### config.mk
export PLATFORM = asap7
export DESIGN_NAME = voxel_mem_arbiter_flat
export DESIGN_NICKNAME = d
export VERILOG_FILES = /design/src/rtl/voxel_mem_arbiter_if.sv /design/src/rtl/voxel_mem_arbiter.sv /design/src/flat_wrapper.sv
export SDC_FILE = /design/constraint.sdc
export NUM_CORES = 1
export LEC_CHECK = 0
export BUFFER_PORTS_ARGS = -buffer_cell BUFx2_ASAP7_75t_R
export CAP_MARGIN = 20
export CORE_AREA = 2 2 10 11.7
export CORNER = TC
export DETAILED_ROUTE_END_ITERATION = 8
export DIE_AREA = 0 0 12 13.7
export PLACE_DENSITY = 0.94
export SLEW_MARGIN = 20
export SYNTH_ARGS = -nofsm -noshare
export SYNTH_HDL_FRONTEND = slang
export SYNTH_SLANG_ARGS = --single-unit
### constraint.sdc
# times in ps, capacitances in fF
create_clock -name clk -period 552 [get_ports clk]
set_clock_uncertainty 20 [all_clocks]
set_input_delay 110.4 -clock clk [delete_from_list [all_inputs] [get_ports clk]]
set_output_delay 110.4 -clock clk [all_outputs]
set_load 2 [all_outputs]
### src/rtl/voxel_mem_arbiter_if.sv
// voxel_mem_arbiter_if: requester, scene-loader, clear-control and RAM-side signals of the voxel RAM arbiter.
interface voxel_mem_arbiter_if #(parameter int ADDR_BITS = 15);
    logic                 rd_req_a;
    logic                 rd_req_b;
    logic [ADDR_BITS-1:0] rd_addr_a;
    logic [ADDR_BITS-1:0] rd_addr_b;
    logic                 rd_gnt_a;
    logic                 rd_gnt_b;
    logic                 rd_valid_a;
    logic                 rd_valid_b;
    logic                 rd_data;
    logic                 wr_req;
    logic [ADDR_BITS-1:0] wr_addr;
    logic                 wr_data;
    logic                 wr_gnt;
    logic                 clr_start;
    logic                 clr_busy;
    logic                 clr_done;
    logic [ADDR_BITS-1:0] ram_raddr;
    logic                 ram_rdata;
    logic                 ram_we;
    logic [ADDR_BITS-1:0] ram_waddr;
    logic                 ram_wdata;

    modport slave (
        input  rd_req_a, rd_req_b, rd_addr_a, rd_addr_b, wr_req, wr_addr, wr_data, clr_start, ram_rdata,
        output rd_gnt_a, rd_gnt_b, rd_valid_a, rd_valid_b, rd_data, wr_gnt, clr_busy, clr_done,
               ram_raddr, ram_we, ram_waddr, ram_wdata
    );

    modport master (
        output rd_req_a, rd_req_b, rd_addr_a, rd_addr_b, wr_req, wr_addr, wr_data, clr_start, ram_rdata,
        input  rd_gnt_a, rd_gnt_b, rd_valid_a, rd_valid_b, rd_data, wr_gnt, clr_busy, clr_done,
               ram_raddr, ram_we, ram_waddr, ram_wdata
    );
endinterface

### src/rtl/voxel_mem_arbiter.sv
// voxel_mem_arbiter: round-robin read arbitration, write port and bulk clear engine in front of the voxel RAM.
module voxel_mem_arbiter #(
    parameter int ADDR_BITS = 15,
    parameter int RD_LAT    = 2
) (
    input logic                 clk,
    input logic                 rst_n,
    voxel_mem_arbiter_if.slave  bus
);
    typedef enum logic [1:0] {IDLE, CLEAR, DONE} state_t;

    localparam logic [ADDR_BITS-1:0] LAST_ADDR = '1;

    state_t               state, state_nxt;
    logic [ADDR_BITS-1:0] cnt, cnt_nxt;
    logic [ADDR_BITS-1:0] raddr_q, waddr_q;
    logic                 wdata_q;
    logic                 last;
    logic [RD_LAT-1:0]    pv, pid;
    logic                 idle, clearing;

    always_ff @(posedge clk or negedge rst_n) begin
        if (!rst_n) begin
            state <= IDLE;
            cnt   <= '0;
        end else begin
            state <= state_nxt;
            cnt   <= cnt_nxt;
        end
    end

    always_comb begin
        state_nxt = state;
        cnt_nxt   = cnt;
        if (state == IDLE && bus.clr_start) begin
            state_nxt = CLEAR;
            cnt_nxt   = '0;
        end else if (state == CLEAR) begin
            cnt_nxt   = cnt + 1'b1;
            state_nxt = (cnt == LAST_ADDR) ? DONE : CLEAR;
        end else if (state == DONE) begin
            state_nxt = IDLE;
        end
    end

    assign idle     = state == IDLE;
    assign clearing = state == CLEAR;

    // last=1 means B was granted most recently, so A wins the next tie
    assign bus.rd_gnt_a = idle & bus.rd_req_a & (~bus.rd_req_b | last);
    assign bus.rd_gnt_b = idle & bus.rd_req_b & (~bus.rd_req_a | ~last);
    assign bus.wr_gnt   = bus.wr_req & idle & ~bus.clr_start;

    assign bus.ram_raddr = bus.rd_gnt_a ? bus.rd_addr_a : bus.rd_gnt_b ? bus.rd_addr_b : raddr_q;
    assign bus.ram_we    = clearing | bus.wr_gnt;
    assign bus.ram_waddr = clearing ? cnt : bus.wr_gnt ? bus.wr_addr : waddr_q;
    assign bus.ram_wdata = ~clearing & (bus.wr_gnt ? bus.wr_data : wdata_q);

    assign bus.clr_busy   = clearing;
    assign bus.clr_done   = state == DONE;
    assign bus.rd_valid_a = pv[RD_LAT-1] & ~pid[RD_LAT-1];
    assign bus.rd_valid_b = pv[RD_LAT-1] & pid[RD_LAT-1];
    assign bus.rd_data    = pv[RD_LAT-1] & bus.ram_rdata;

    always_ff @(posedge clk or negedge rst_n) begin
        if (!rst_n) begin
            last    <= 1'b1;
            raddr_q <= '0;
            waddr_q <= '0;
            wdata_q <= 1'b0;
            pv      <= '0;
            pid     <= '0;
        end else begin
            if (bus.rd_gnt_a | bus.rd_gnt_b)
                last <= bus.rd_gnt_b;
            raddr_q <= bus.ram_raddr;
            waddr_q <= bus.ram_waddr;
            wdata_q <= bus.ram_wdata;
            pv      <= (pv << 1) | RD_LAT'(bus.rd_gnt_a | bus.rd_gnt_b);
            pid     <= (pid << 1) | RD_LAT'(bus.rd_gnt_b);
        end
    end
endmodule
### src/flat_wrapper.sv
// flat-port wrapper written by rule: the top's interface ports become plain ports
module voxel_mem_arbiter_flat 
#(
    parameter int ADDR_BITS = 15,
    parameter int RD_LAT    = 2
)
  (clk, rst_n, bus_rd_req_a, bus_rd_req_b, bus_rd_addr_a, bus_rd_addr_b, bus_wr_req, bus_wr_addr, bus_wr_data, bus_clr_start, bus_ram_rdata, bus_rd_gnt_a, bus_rd_gnt_b, bus_rd_valid_a, bus_rd_valid_b, bus_rd_data, bus_wr_gnt, bus_clr_busy, bus_clr_done, bus_ram_raddr, bus_ram_we, bus_ram_waddr, bus_ram_wdata);
  voxel_mem_arbiter_if #(.ADDR_BITS(ADDR_BITS)) bus_i ();
  input logic clk;
  input logic rst_n;
  input wire logic [$bits(bus_i.rd_req_a)-1:0] bus_rd_req_a;
  input wire logic [$bits(bus_i.rd_req_b)-1:0] bus_rd_req_b;
  input wire logic [$bits(bus_i.rd_addr_a)-1:0] bus_rd_addr_a;
  input wire logic [$bits(bus_i.rd_addr_b)-1:0] bus_rd_addr_b;
  input wire logic [$bits(bus_i.wr_req)-1:0] bus_wr_req;
  input wire logic [$bits(bus_i.wr_addr)-1:0] bus_wr_addr;
  input wire logic [$bits(bus_i.wr_data)-1:0] bus_wr_data;
  input wire logic [$bits(bus_i.clr_start)-1:0] bus_clr_start;
  input wire logic [$bits(bus_i.ram_rdata)-1:0] bus_ram_rdata;
  output wire logic [$bits(bus_i.rd_gnt_a)-1:0] bus_rd_gnt_a;
  output wire logic [$bits(bus_i.rd_gnt_b)-1:0] bus_rd_gnt_b;
  output wire logic [$bits(bus_i.rd_valid_a)-1:0] bus_rd_valid_a;
  output wire logic [$bits(bus_i.rd_valid_b)-1:0] bus_rd_valid_b;
  output wire logic [$bits(bus_i.rd_data)-1:0] bus_rd_data;
  output wire logic [$bits(bus_i.wr_gnt)-1:0] bus_wr_gnt;
  output wire logic [$bits(bus_i.clr_busy)-1:0] bus_clr_busy;
  output wire logic [$bits(bus_i.clr_done)-1:0] bus_clr_done;
  output wire logic [$bits(bus_i.ram_raddr)-1:0] bus_ram_raddr;
  output wire logic [$bits(bus_i.ram_we)-1:0] bus_ram_we;
  output wire logic [$bits(bus_i.ram_waddr)-1:0] bus_ram_waddr;
  output wire logic [$bits(bus_i.ram_wdata)-1:0] bus_ram_wdata;
  assign bus_i.rd_req_a = bus_rd_req_a;
  assign bus_i.rd_req_b = bus_rd_req_b;
  assign bus_i.rd_addr_a = bus_rd_addr_a;
  assign bus_i.rd_addr_b = bus_rd_addr_b;
  assign bus_i.wr_req = bus_wr_req;
  assign bus_i.wr_addr = bus_wr_addr;
  assign bus_i.wr_data = bus_wr_data;
  assign bus_i.clr_start = bus_clr_start;
  assign bus_i.ram_rdata = bus_ram_rdata;
  assign bus_rd_gnt_a = bus_i.rd_gnt_a;
  assign bus_rd_gnt_b = bus_i.rd_gnt_b;
  assign bus_rd_valid_a = bus_i.rd_valid_a;
  assign bus_rd_valid_b = bus_i.rd_valid_b;
  assign bus_rd_data = bus_i.rd_data;
  assign bus_wr_gnt = bus_i.wr_gnt;
  assign bus_clr_busy = bus_i.clr_busy;
  assign bus_clr_done = bus_i.clr_done;
  assign bus_ram_raddr = bus_i.ram_raddr;
  assign bus_ram_we = bus_i.ram_we;
  assign bus_ram_waddr = bus_i.ram_waddr;
  assign bus_ram_wdata = bus_i.ram_wdata;
  voxel_mem_arbiter #(.ADDR_BITS(ADDR_BITS), .RD_LAT(RD_LAT)) u_core (.clk(clk), .rst_n(rst_n), .bus(bus_i));
endmodule
==> impl_metrics.yaml, run 1 <==
floorplan:
  die_w_um: 12
  initial_utilization_pct: 56.89
  die_h_um: 13.70
  core_um2: 75.01
  die-area_um2: 164.4
  ios: 93
  row_count: 35
sta:
  fin_setup_tns_ps: 0
  maxSlewHeadroom_pct: 59.51
  maxSlewViolCount: 0
  finalSetupViolCount: 0
  rsz0062_at_grt: "no"
  hold_viol_final: 0
  period_share_pct: 95.68
  max_freq_mhz: 1893
  tightest_slew_ps: 129.6
  finalCriticalPeriod_ps: 528.2
placement:
  dpl.hpwl_um: 797.4
  numPortBuffers: 92
  place.gp.congestion: 0.5508
power_and_ir_drop:
  ir_drop_mv: 1.754
  power_density_mw_per_mm2: 5207
  p_leak_uw: 0.03758
synthesis:
  netlist_area_um2: 42.68
  synth.avg_cell_area_um2: 0.1427
  syn_inst: 299
  seq_area_frac_synth_pct: 47.08
  yosysUniqueCellTypes: 26
  ys_seq_elements: 53
  yosysWarningCount: 1
final_layout:
  num-fill-cells: 383
  fin_util_pct: 70.69
  insertedDiodeCount: 0
  multi_input_area_um2: 18.05
  nets: 487
  layout-drive-gt1-share_pct: 36.55
  seqCellArea_um2: 20.09
  synthToLayoutAreaGrowth_pct: 24.26
route:
  wl_mm: 1.031
  wl_m2_um: 349
  dr_wl_m3_um: 508
  detail-route-antenna-nets: 0
  drt_iter0_markers: 141
  routed-wl-m4_um: 139
  drc: 0
  route.vias.total: 3425
  drtPass1Iterations: 4
  vias_per_cell: 6.782
  wl_per_cell_um: 2.042
global_route:
  grt_pass1_vias: 3177
  grt_max_degree: 29
  track_usage_pct: 7.402
  grt_pass1_wl_mm: 1.632
  grt_overflow: 0
cts:
  cts_sinks: 53
  htree_num_levels: 2
  clkLatencyLatePin_ps: 58
  cts_setup_buffers: 0
  cts.path.max_buffers: 2
  cts_made_buffers: 5
  cts_tree: "built"
  ctsResizeCount: 0
  cts_root_buf: "BUFx2"
  ctsHoldBuffers: 0
  clk_pin_slew_ps: 48
critical_path:
  startpoint_type: "flop"
  path_max_fanout: 16
  crit_type: "reg -> out"
  worstPathRequired_ps: 422
  cp-end-kind: "output port"
  cp_data_arrival_time_ps: 398
worst_hold_path:
  hold_path.class: "reg -> reg"
job:
  max_cap_viol_count: 0
status:
  outcome: "finished clean"
==> Yosys cell counts <==
library cell / number / area share, %
AND4x1: 1 / 0.24
OR5x1: 1 / 0.27
TIEHIx1: 1 / 0.10
BUFx3: 1 / 0.20
NOR2x1: 6 / 1.2
OR4x1: 19 / 4.5
OR3x1: 8 / 1.6
INVx1: 56 / 5.7
AO21x1: 35 / 7.2
BUFx4f: 3 / 0.82
OA21x2: 4 / 0.96
NAND2x1: 3 / 0.61
BUFx2: 16 / 2.7
AO21x2: 1 / 0.24
DFFASRHQNx1: 53 / 47
OR2x2: 6 / 1.2
NAND3x1: 1 / 0.38
AOI211x1: 16 / 6.6
AND3x1: 5 / 1.0
BUFx6f: 3 / 1.0
OAI22x1: 1 / 0.34
OAI21x1: 12 / 3.3
OR4x2: 3 / 0.82
AOI21x1: 6 / 1.6
OA211x2: 34 / 9.3
AND2x2: 4 / 0.82
==> power by group <==
part / switching, µW / total (µW) / internal, µW / leakage [µW]
Sequential: 17.7 / 135 / 117 / 0.00868
Combinational: 45.0 / 88.3 / 43.3 / 0.0281
Clock: 35.9 / 53.0 / 17.1 / 0.000759
Total: 98.6 / 276 / 177 / 0.0376
==> final timing paths <==
check / startpoint / end / slack, ps / cells past startpoint
setup / recovery: u_core.state[1] / bus_ram_raddr[7] / 24 / 6
hold / removal: u_core.pv[0] / u_core.pv[1] / 25 / 1
setup reg to reg: u_core.state[1] / u_core.raddr_q[4] / 200 / 5
hold reg to reg: u_core.pv[0] / u_core.pv[1] / 25 / 1
max in group asynchronous: rst_n / u_core.raddr_q[4] / 362 / 2
min in group asynchronous: rst_n / u_core.pv[1] / 39 / 1
==> stage by stage <==
| step | total power (µW) | hold slack, ps | instance area [µm²] | std cells | setup slack (ps) |
|---|---|---|---|---|---|
| global route | 287.2 | 25.84 | 53.03 | 505 | 8.328 |
| finish | 276.1 | 24.73 | 53.03 | 505 | 23.83 |
| detailed placement | 226.6 | 27.78 | 52.33 | 497 | 66.13 |
| floorplan | 198.3 | 26.63 | 44.95 | 351 | 153.5 |
| global placement | 224.0 | 27.53 | 52.33 | 497 | 70.21 |
| CTS | 276.8 | 25.55 | 53.03 | 505 | 28.15 |
==> final cells by class <==
type	instances	area share [%]
Clock buffer	6	1.017
Clock inverter	2	0.3024
Inverter	56	4.619
Multi-Input combinational cell	166	34.04
Sequential cell	53	37.89
Tap cell	70	3.849
Tie cell	53	4.372
Timing Repair Buffer	99	13.91
==> sequential cells by signal (all words and copies together) (netlist names) <==
| signal | count |
|---|---|
| u_core.state | 2 |
| u_core.waddr_q | 15 |
| u_core.raddr_q | 15 |
| u_core.pv | 2 |
| u_core.wdata_q | 1 |
| u_core.last | 1 |
| u_core.pid | 2 |
| u_core.cnt | 15 |
==> layout by cell type (no fill, tap or decap), drive strengths merged <==
cell type  synthesis  layout
OA211             34      34
AOI211            16      16
OR2                6       6
DFFASRHQN         53      53
OAI22              1       1
OR5                1       1
TIEHI              1      53
INV               56      58
OAI21             12      12
NOR2               6       6
AND4               1       1
NAND3              1       1
AND2               4       4
BUF               23     105
OR4               22      22
AO21              36      36
OR3                8       8
NAND2              3       3
AND3               5       5
OA21               4       4
AOI21              6       6
==> logic make-up after synthesis <==
group | Yosys count | share of synthesized area (%)
buf+inv | 79 | 10.52
flops | 53 | 47.08
other cells | 1 | 0.1025
compound gates | 109 | 29.48
simple gates | 57 | 12.81
==> critical path: stages (launching register included) <==
cell and delay (ps):
DFFASRHQNx1 102, AND3x1 76, OAI21x1 40, BUFx3 45, AOI211x1 21, AO21x1 24
BUFx2 24
==> layer usage <==
metal / GRT usage (%) / part of all wire [%] / vias to the layer above
M4: 3.107 / 13 / 39
M2: 16.15 / 34 / 1845
M1: - / - / 1256
M6: 0 / 0 / 0
M7: 0 / 0 / -
M5: 1.905 / 3.2 / 0
M3: 14.91 / 49 / 285
(Power assumes the default switching activity.)
==> run 2: changes to the inputs <==
--- a/config.mk
+++ b/config.mk
@@ -7,11 +7,12 @@
 export LEC_CHECK = 0
 export BUFFER_PORTS_ARGS = -buffer_cell BUFx2_ASAP7_75t_R
 export CAP_MARGIN = 20
-export CORE_AREA = 2 2 10 11.7
+export CORE_AREA = 2 2 10.3 12.1
 export CORNER = TC
 export DETAILED_ROUTE_END_ITERATION = 8
-export DIE_AREA = 0 0 12 13.7
-export PLACE_DENSITY = 0.94
+export DIE_AREA = 0 0 12.3 14.1
+export GPL_TIMING_DRIVEN = 0
+export PLACE_DENSITY = 0.89
 export SLEW_MARGIN = 20
 export SYNTH_ARGS = -nofsm -noshare
 export SYNTH_HDL_FRONTEND = slang
==> constraint.sdc (replaced) <==
# times in ps, capacitances in fF
create_clock -name clk -period 585 [get_ports clk]
set_clock_uncertainty 20 [all_clocks]
set_input_delay 117 -clock clk [delete_from_list [all_inputs] [get_ports clk]]
set_output_delay 117 -clock clk [all_outputs]
set_load 2 [all_outputs]
==> impl_metrics.yaml, run 2 (synthesis results as in run 1) <==
final_layout:
  fin_util_pct: 69.19
  insertedDiodeCount: 0
  num-fill-cells: 407
  final_common_cell: "BUFx2"
  synthToLayoutAreaGrowth_pct: 29.35
  final_area_um2: 55.20
  layout-drive-gt1-share_pct: 39.07
  layout_common_cells: "113 x BUFx2, 56 x INVx1, 53 x DFFASRHQNx1, 53 x TIEHIx1, 35 x AO21x1"
  top_regs: "u_core.cnt x15, u_core.raddr_q x15, u_core.waddr_q x15"
  nets: 505
cts:
  cts_setup_buffers: 0
  cts_made_buffers: 5
  cts.path.max_buffers: 2
  htree_num_levels: 2
  ctsResizeCount: 0
  cts_root_buf: "BUFx2"
  clk_pin_slew_ps: 46
  cts_tree: "built"
  cts_sinks: 53
  ctsHoldBuffers: 0
  clkLatencyLatePin_ps: 58
route:
  wl_per_cell_um: 1.983
  detail-route-antenna-nets: 0
  drtPass1Iterations: 4
  route.vias.total: 3500
  drt_iter0_markers: 97
  drc: 0
  wl_mm: 1.041
  vias_per_cell: 6.667
critical_path:
  worstPathRequired_ps: 448
  timing.rr.start: "u_core.state[0]"
  startpoint: "u_core.state[0]"
  reg2reg_depth: 6
  r2r-end: "u_core.raddr_q[6]"
  startpoint_type: "flop"
  path_max_fanout: 10
  crit_type: "reg -> out"
  cp_data_arrival_time_ps: 369
  cp-end-kind: "output port"
  r2r_slack_ps: 258
  crit_path_end: "bus_ram_raddr[6]"
sta:
  fin_setup_tns_ps: 0
  finalCriticalPeriod_ps: 506.1
  rsz0062_at_grt: "no"
  finalSetupViolCount: 0
  maxSlewViolCount: 0
  maxSlewHeadroom_pct: 73.64
  hold_viol_final: 0
  whs_ps: 25.04
  tightest_slew_ps: 84.37
  max_freq_mhz: 1976
  period_share_pct: 86.52
placement:
  numPortBuffers: 92
  dpl.hpwl_um: 817
  placed_cell_area_um2: 53.76
  place.gp.congestion: 0.5352
floorplan:
  core_um2: 79.78
  die_w_um: 12.30
  ios: 93
  initial_utilization_pct: 53.49
  die-area_um2: 173.4
  die_h_um: 14.10
  row_count: 36
power_and_ir_drop:
  power_density_mw_per_mm2: 5005
  ir_drop_mv: 1.654
  p_leak_uw: 0.04079
global_route:
  grt_pass1_wl_mm: 1.640
  track_usage_pct: 7.203
  grt_overflow: 0
  grt_pass1_vias: 3221
  grt_max_degree: 54
status:
  outcome: "finished clean"
job:
  max_cap_viol_count: 0
worst_hold_path:
  hold_path.class: "reg -> reg"
[run 2: cell types whose count changed in the layout (fill, tap and decap cells not counted), sizes merged]
cell  delta
BUF     +20
INV      -2
[run 2: layer usage]
layer  track usage, %  routed length (µm)  up-vias
M7                  0                   0        -
M6                  0                   0        0
M5              2.574                  57        0
M4              2.860                 139       42
M3              14.44                 486      285
M2              15.32                 358     1881
M1                  -                   -     1292
[run 2: cell type report]
type	count	area (µm²)	share of cell area (%)
tie	53	2.318	4.200
inverter	56	2.449	4.437
timing repair buffer	94	7.232	13.10
sequential	53	20.09	36.40
clock buffer	8	0.9185	1.664
multi-input combinational	166	18.05	32.70
tap	72	2.100	3.803
buffer	23	2.041	3.698
[run 2: worst max-delay path, cell delays in order, from the launching register on]
cell	delay, ps
DFFASRHQNx1	77
BUFx4f	32
AND3x1	44
OAI21x1	44
BUFx3	45
AOI211x1	18
AO21x1	24
BUFx2	24
[run 2: worst min-delay path by stage]
stage	start	cells past startpoint	endpoint	slack (ps)
global route	u_core.pv[0]	1	u_core.pv[1]	30
global placement	u_core.pid[0]	1	u_core.pid[1]	27
detailed placement	u_core.pv[0]	1	u_core.pv[1]	28
finish	u_core.pv[0]	1	u_core.pv[1]	25
CTS	u_core.pv[0]	1	u_core.pv[1]	25
floorplan	u_core.pid[0]	1	u_core.pid[1]	27
[run 2: per-stage QoR]
stage | power, µW | setup WS, ps | std cells
final | 276.3 | 78.87 | 525
after floorplan | 187.2 | 173.3 | 351
after global routing | 286.7 | 62.85 | 525
after global placement | 215.7 | 118.5 | 515
after detailed placement | 218.1 | 115.5 | 515
after CTS | 276.1 | 80.03 | 523
[run 2: report_power, final]
| group | switching [µW] | internal [µW] |
|---|---|---|
| clock | 33.1 | 27.4 |
| combinational | 47.6 | 45.5 |
| sequential | 12.2 | 110 |
| total | 92.9 | 183 |
==> run 3: changes to the inputs <==
--- a/config.mk
+++ b/config.mk
@@ -12,6 +12,7 @@
 export DETAILED_ROUTE_END_ITERATION = 8
 export DIE_AREA = 0 0 12.3 14.1
 export GPL_TIMING_DRIVEN = 0
+export MAX_ROUTING_LAYER = M5
 export PLACE_DENSITY = 0.89
 export SLEW_MARGIN = 20
 export SYNTH_ARGS = -nofsm -noshare
==> impl_metrics.yaml, run 3 (synthesis results as in run 1) <==
sta:
  period_share_pct: 86.70
  finalSetupViolCount: 0
  maxSlewViolCount: 0
  finalCriticalPeriod_ps: 507.2
  max_freq_mhz: 1972
  whs_ps: 25.04
  fin_ws_ps: 77.82
  maxSlewHeadroom_pct: 74.21
  hold_viol_final: 0
  tightest_slew_ps: 82.54
  fin_setup_tns_ps: 0
  rsz0062_at_grt: "no"
job:
  max_cap_viol_count: 0
power_and_ir_drop:
  combPwrFrac_pct: 33.7
  swShare_pct: 33.67
  ir_drop_mv: 1.660
  switchingPower_uw: 93.16
  power_density_mw_per_mm2: 5006
  p_leak_uw: 0.04089
  total_power_uw: 276.6
  p_int_uw: 183.4
  clock_power_share_pct: 22.0
  p_seq_share_pct: 44.3
cts:
  htree_num_levels: 2
  cts_root_buf: "BUFx2"
  ctsResizeCount: 0
  cts_made_buffers: 5
  cts_tree: "built"
  cts_setup_buffers: 0
  clk_pin_slew_ps: 47
  ctsHoldBuffers: 0
  clkLatencyLatePin_ps: 59
  cts_sinks: 53
  cts.path.max_buffers: 2
route:
  drt_iter0_markers: 109
  detail-route-antenna-nets: 0
  wl_mm: 1.038
  drc: 0
  route.vias.total: 3471
  vias_per_cell: 6.611
  drtPass1Iterations: 4
  wl_per_cell_um: 1.977
critical_path:
  cp_data_arrival_time_ps: 370
  r2r-end: "u_core.raddr_q[6]"
  cp-end-kind: "output port"
  path_max_fanout: 10
  cp_slowest_cell: "DFFASRHQNx1"
  crit_type: "reg -> out"
  max_stage_delay_ps: 77
  timing.rr.start: "u_core.state[0]"
  cp_cell_sequence: "BUFx4f, AND3x1, OAI21x1, BUFx3, AOI211x1, AO21x1, BUFx2"
  r2r_slack_ps: 257
  reg2reg_depth: 6
  startpoint_type: "flop"
  worstPathRequired_ps: 448
floorplan:
  initial_utilization_pct: 53.49
  row_count: 36
  ios: 93
  core_um2: 79.78
  die_w_um: 12.30
  die-area_um2: 173.4
  die_h_um: 14.10
status:
  outcome: "finished clean"
final_layout:
  nets: 505
  num-fill-cells: 409
  synthToLayoutAreaGrowth_pct: 29.48
  layout_common_cells: "113 x BUFx2, 56 x INVx1, 53 x DFFASRHQNx1, 53 x TIEHIx1, 35 x AO21x1"
  fin_util_pct: 69.26
  layout-drive-gt1-share_pct: 39.07
  top_regs: "u_core.cnt x15, u_core.raddr_q x15, u_core.waddr_q x15"
  insertedDiodeCount: 0
  final_common_cell: "BUFx2"
placement:
  dpl.hpwl_um: 817
  numPortBuffers: 92
  dp_slack_ps: 115.5
  place.gp.congestion: 0.5597
global_route:
  grt_pass1_wl_mm: 1.631
  grt_overflow: 0
  grt_max_degree: 54
  track_usage_pct: 9.400
  grt_pass1_vias: 3237
worst_hold_path:
  min_to: "u_core.pv[1]"
  hold_depth: 1
  min_from: "u_core.pv[0]"
  hold_path.class: "reg -> reg"
==> run 3: cell types whose count changed in the layout (fill, tap and decap cells not counted) <==
cell,before,now
BUFx12f,2,1
BUFx16f,0,1
==> run 3: worst max path at each step <==
stage                               start  slack, ps           endpoint  cells after the start
after floorplan              bus_rd_req_a        173   bus_ram_raddr[2]                      5
after CTS                 u_core.state[0]         80   bus_ram_raddr[6]                      7
final                     u_core.state[0]         78  bus_ram_raddr[12]                      7
after detailed placement     bus_rd_req_a        115   bus_ram_raddr[6]                      7
after global placement       bus_rd_req_a        118   bus_ram_raddr[9]                      7
after global routing      u_core.state[0]         63   bus_ram_raddr[6]                      7
==> run 3: metal layers <==
layer  wire length (µm)  share of wire (%)  vias up  GRT usage (%)
M7                    0                  0        -              -
M6                    0                  0        0              -
M5                   61                5.9        0          2.668
M4                  141                 14       44          3.044
M3                  483                 47      272          14.33
M2                  351                 34     1863          15.22
M1                    -                  -     1292              -
==> run 3: power groups by stage <==
| stage | combinational [µW] | sequential, µW | clock, µW |
|---|---|---|---|
| after CTS | 92.5 | 123 | 60.9 |
| after global routing | 98.7 | 124 | 64.0 |
| after detailed placement | 92.3 | 126 | 0 |
| after floorplan | 63.0 | 124 | 0 |
| final | 93.3 | 123 | 60.7 |
| after global placement | 90.6 | 125 | 0 |
==> run 3: stage by stage <==
| stage | std cells | cell area (µm²) |
|---|---|---|
| CTS | 523 | 54.68 |
| detailed placement | 515 | 53.76 |
| global placement | 515 | 53.76 |
| floorplan | 351 | 44.95 |
| global route | 525 | 55.26 |
| finish | 525 | 55.26 |
==> run 3: cell type report <==
class	instances	area, µm²	area share, %
multi-input combinational	166	18.05	32.66
clock buffer	8	0.9185	1.662
tap	72	2.100	3.799
sequential	53	20.09	36.36
timing repair buffer	94	7.290	13.19
tie	53	2.318	4.195
inverter	56	2.449	4.433
buffer	23	2.041	3.694
==> run 3: critical path: cells and delay by family (launching register included) <==
kind | cells | cell delay [ps]
AO/OA/AOI/OAI | 3 | 86
buffers and inverters | 3 | 101
flip-flops | 1 | 77
AND/OR/NAND/NOR | 1 | 44
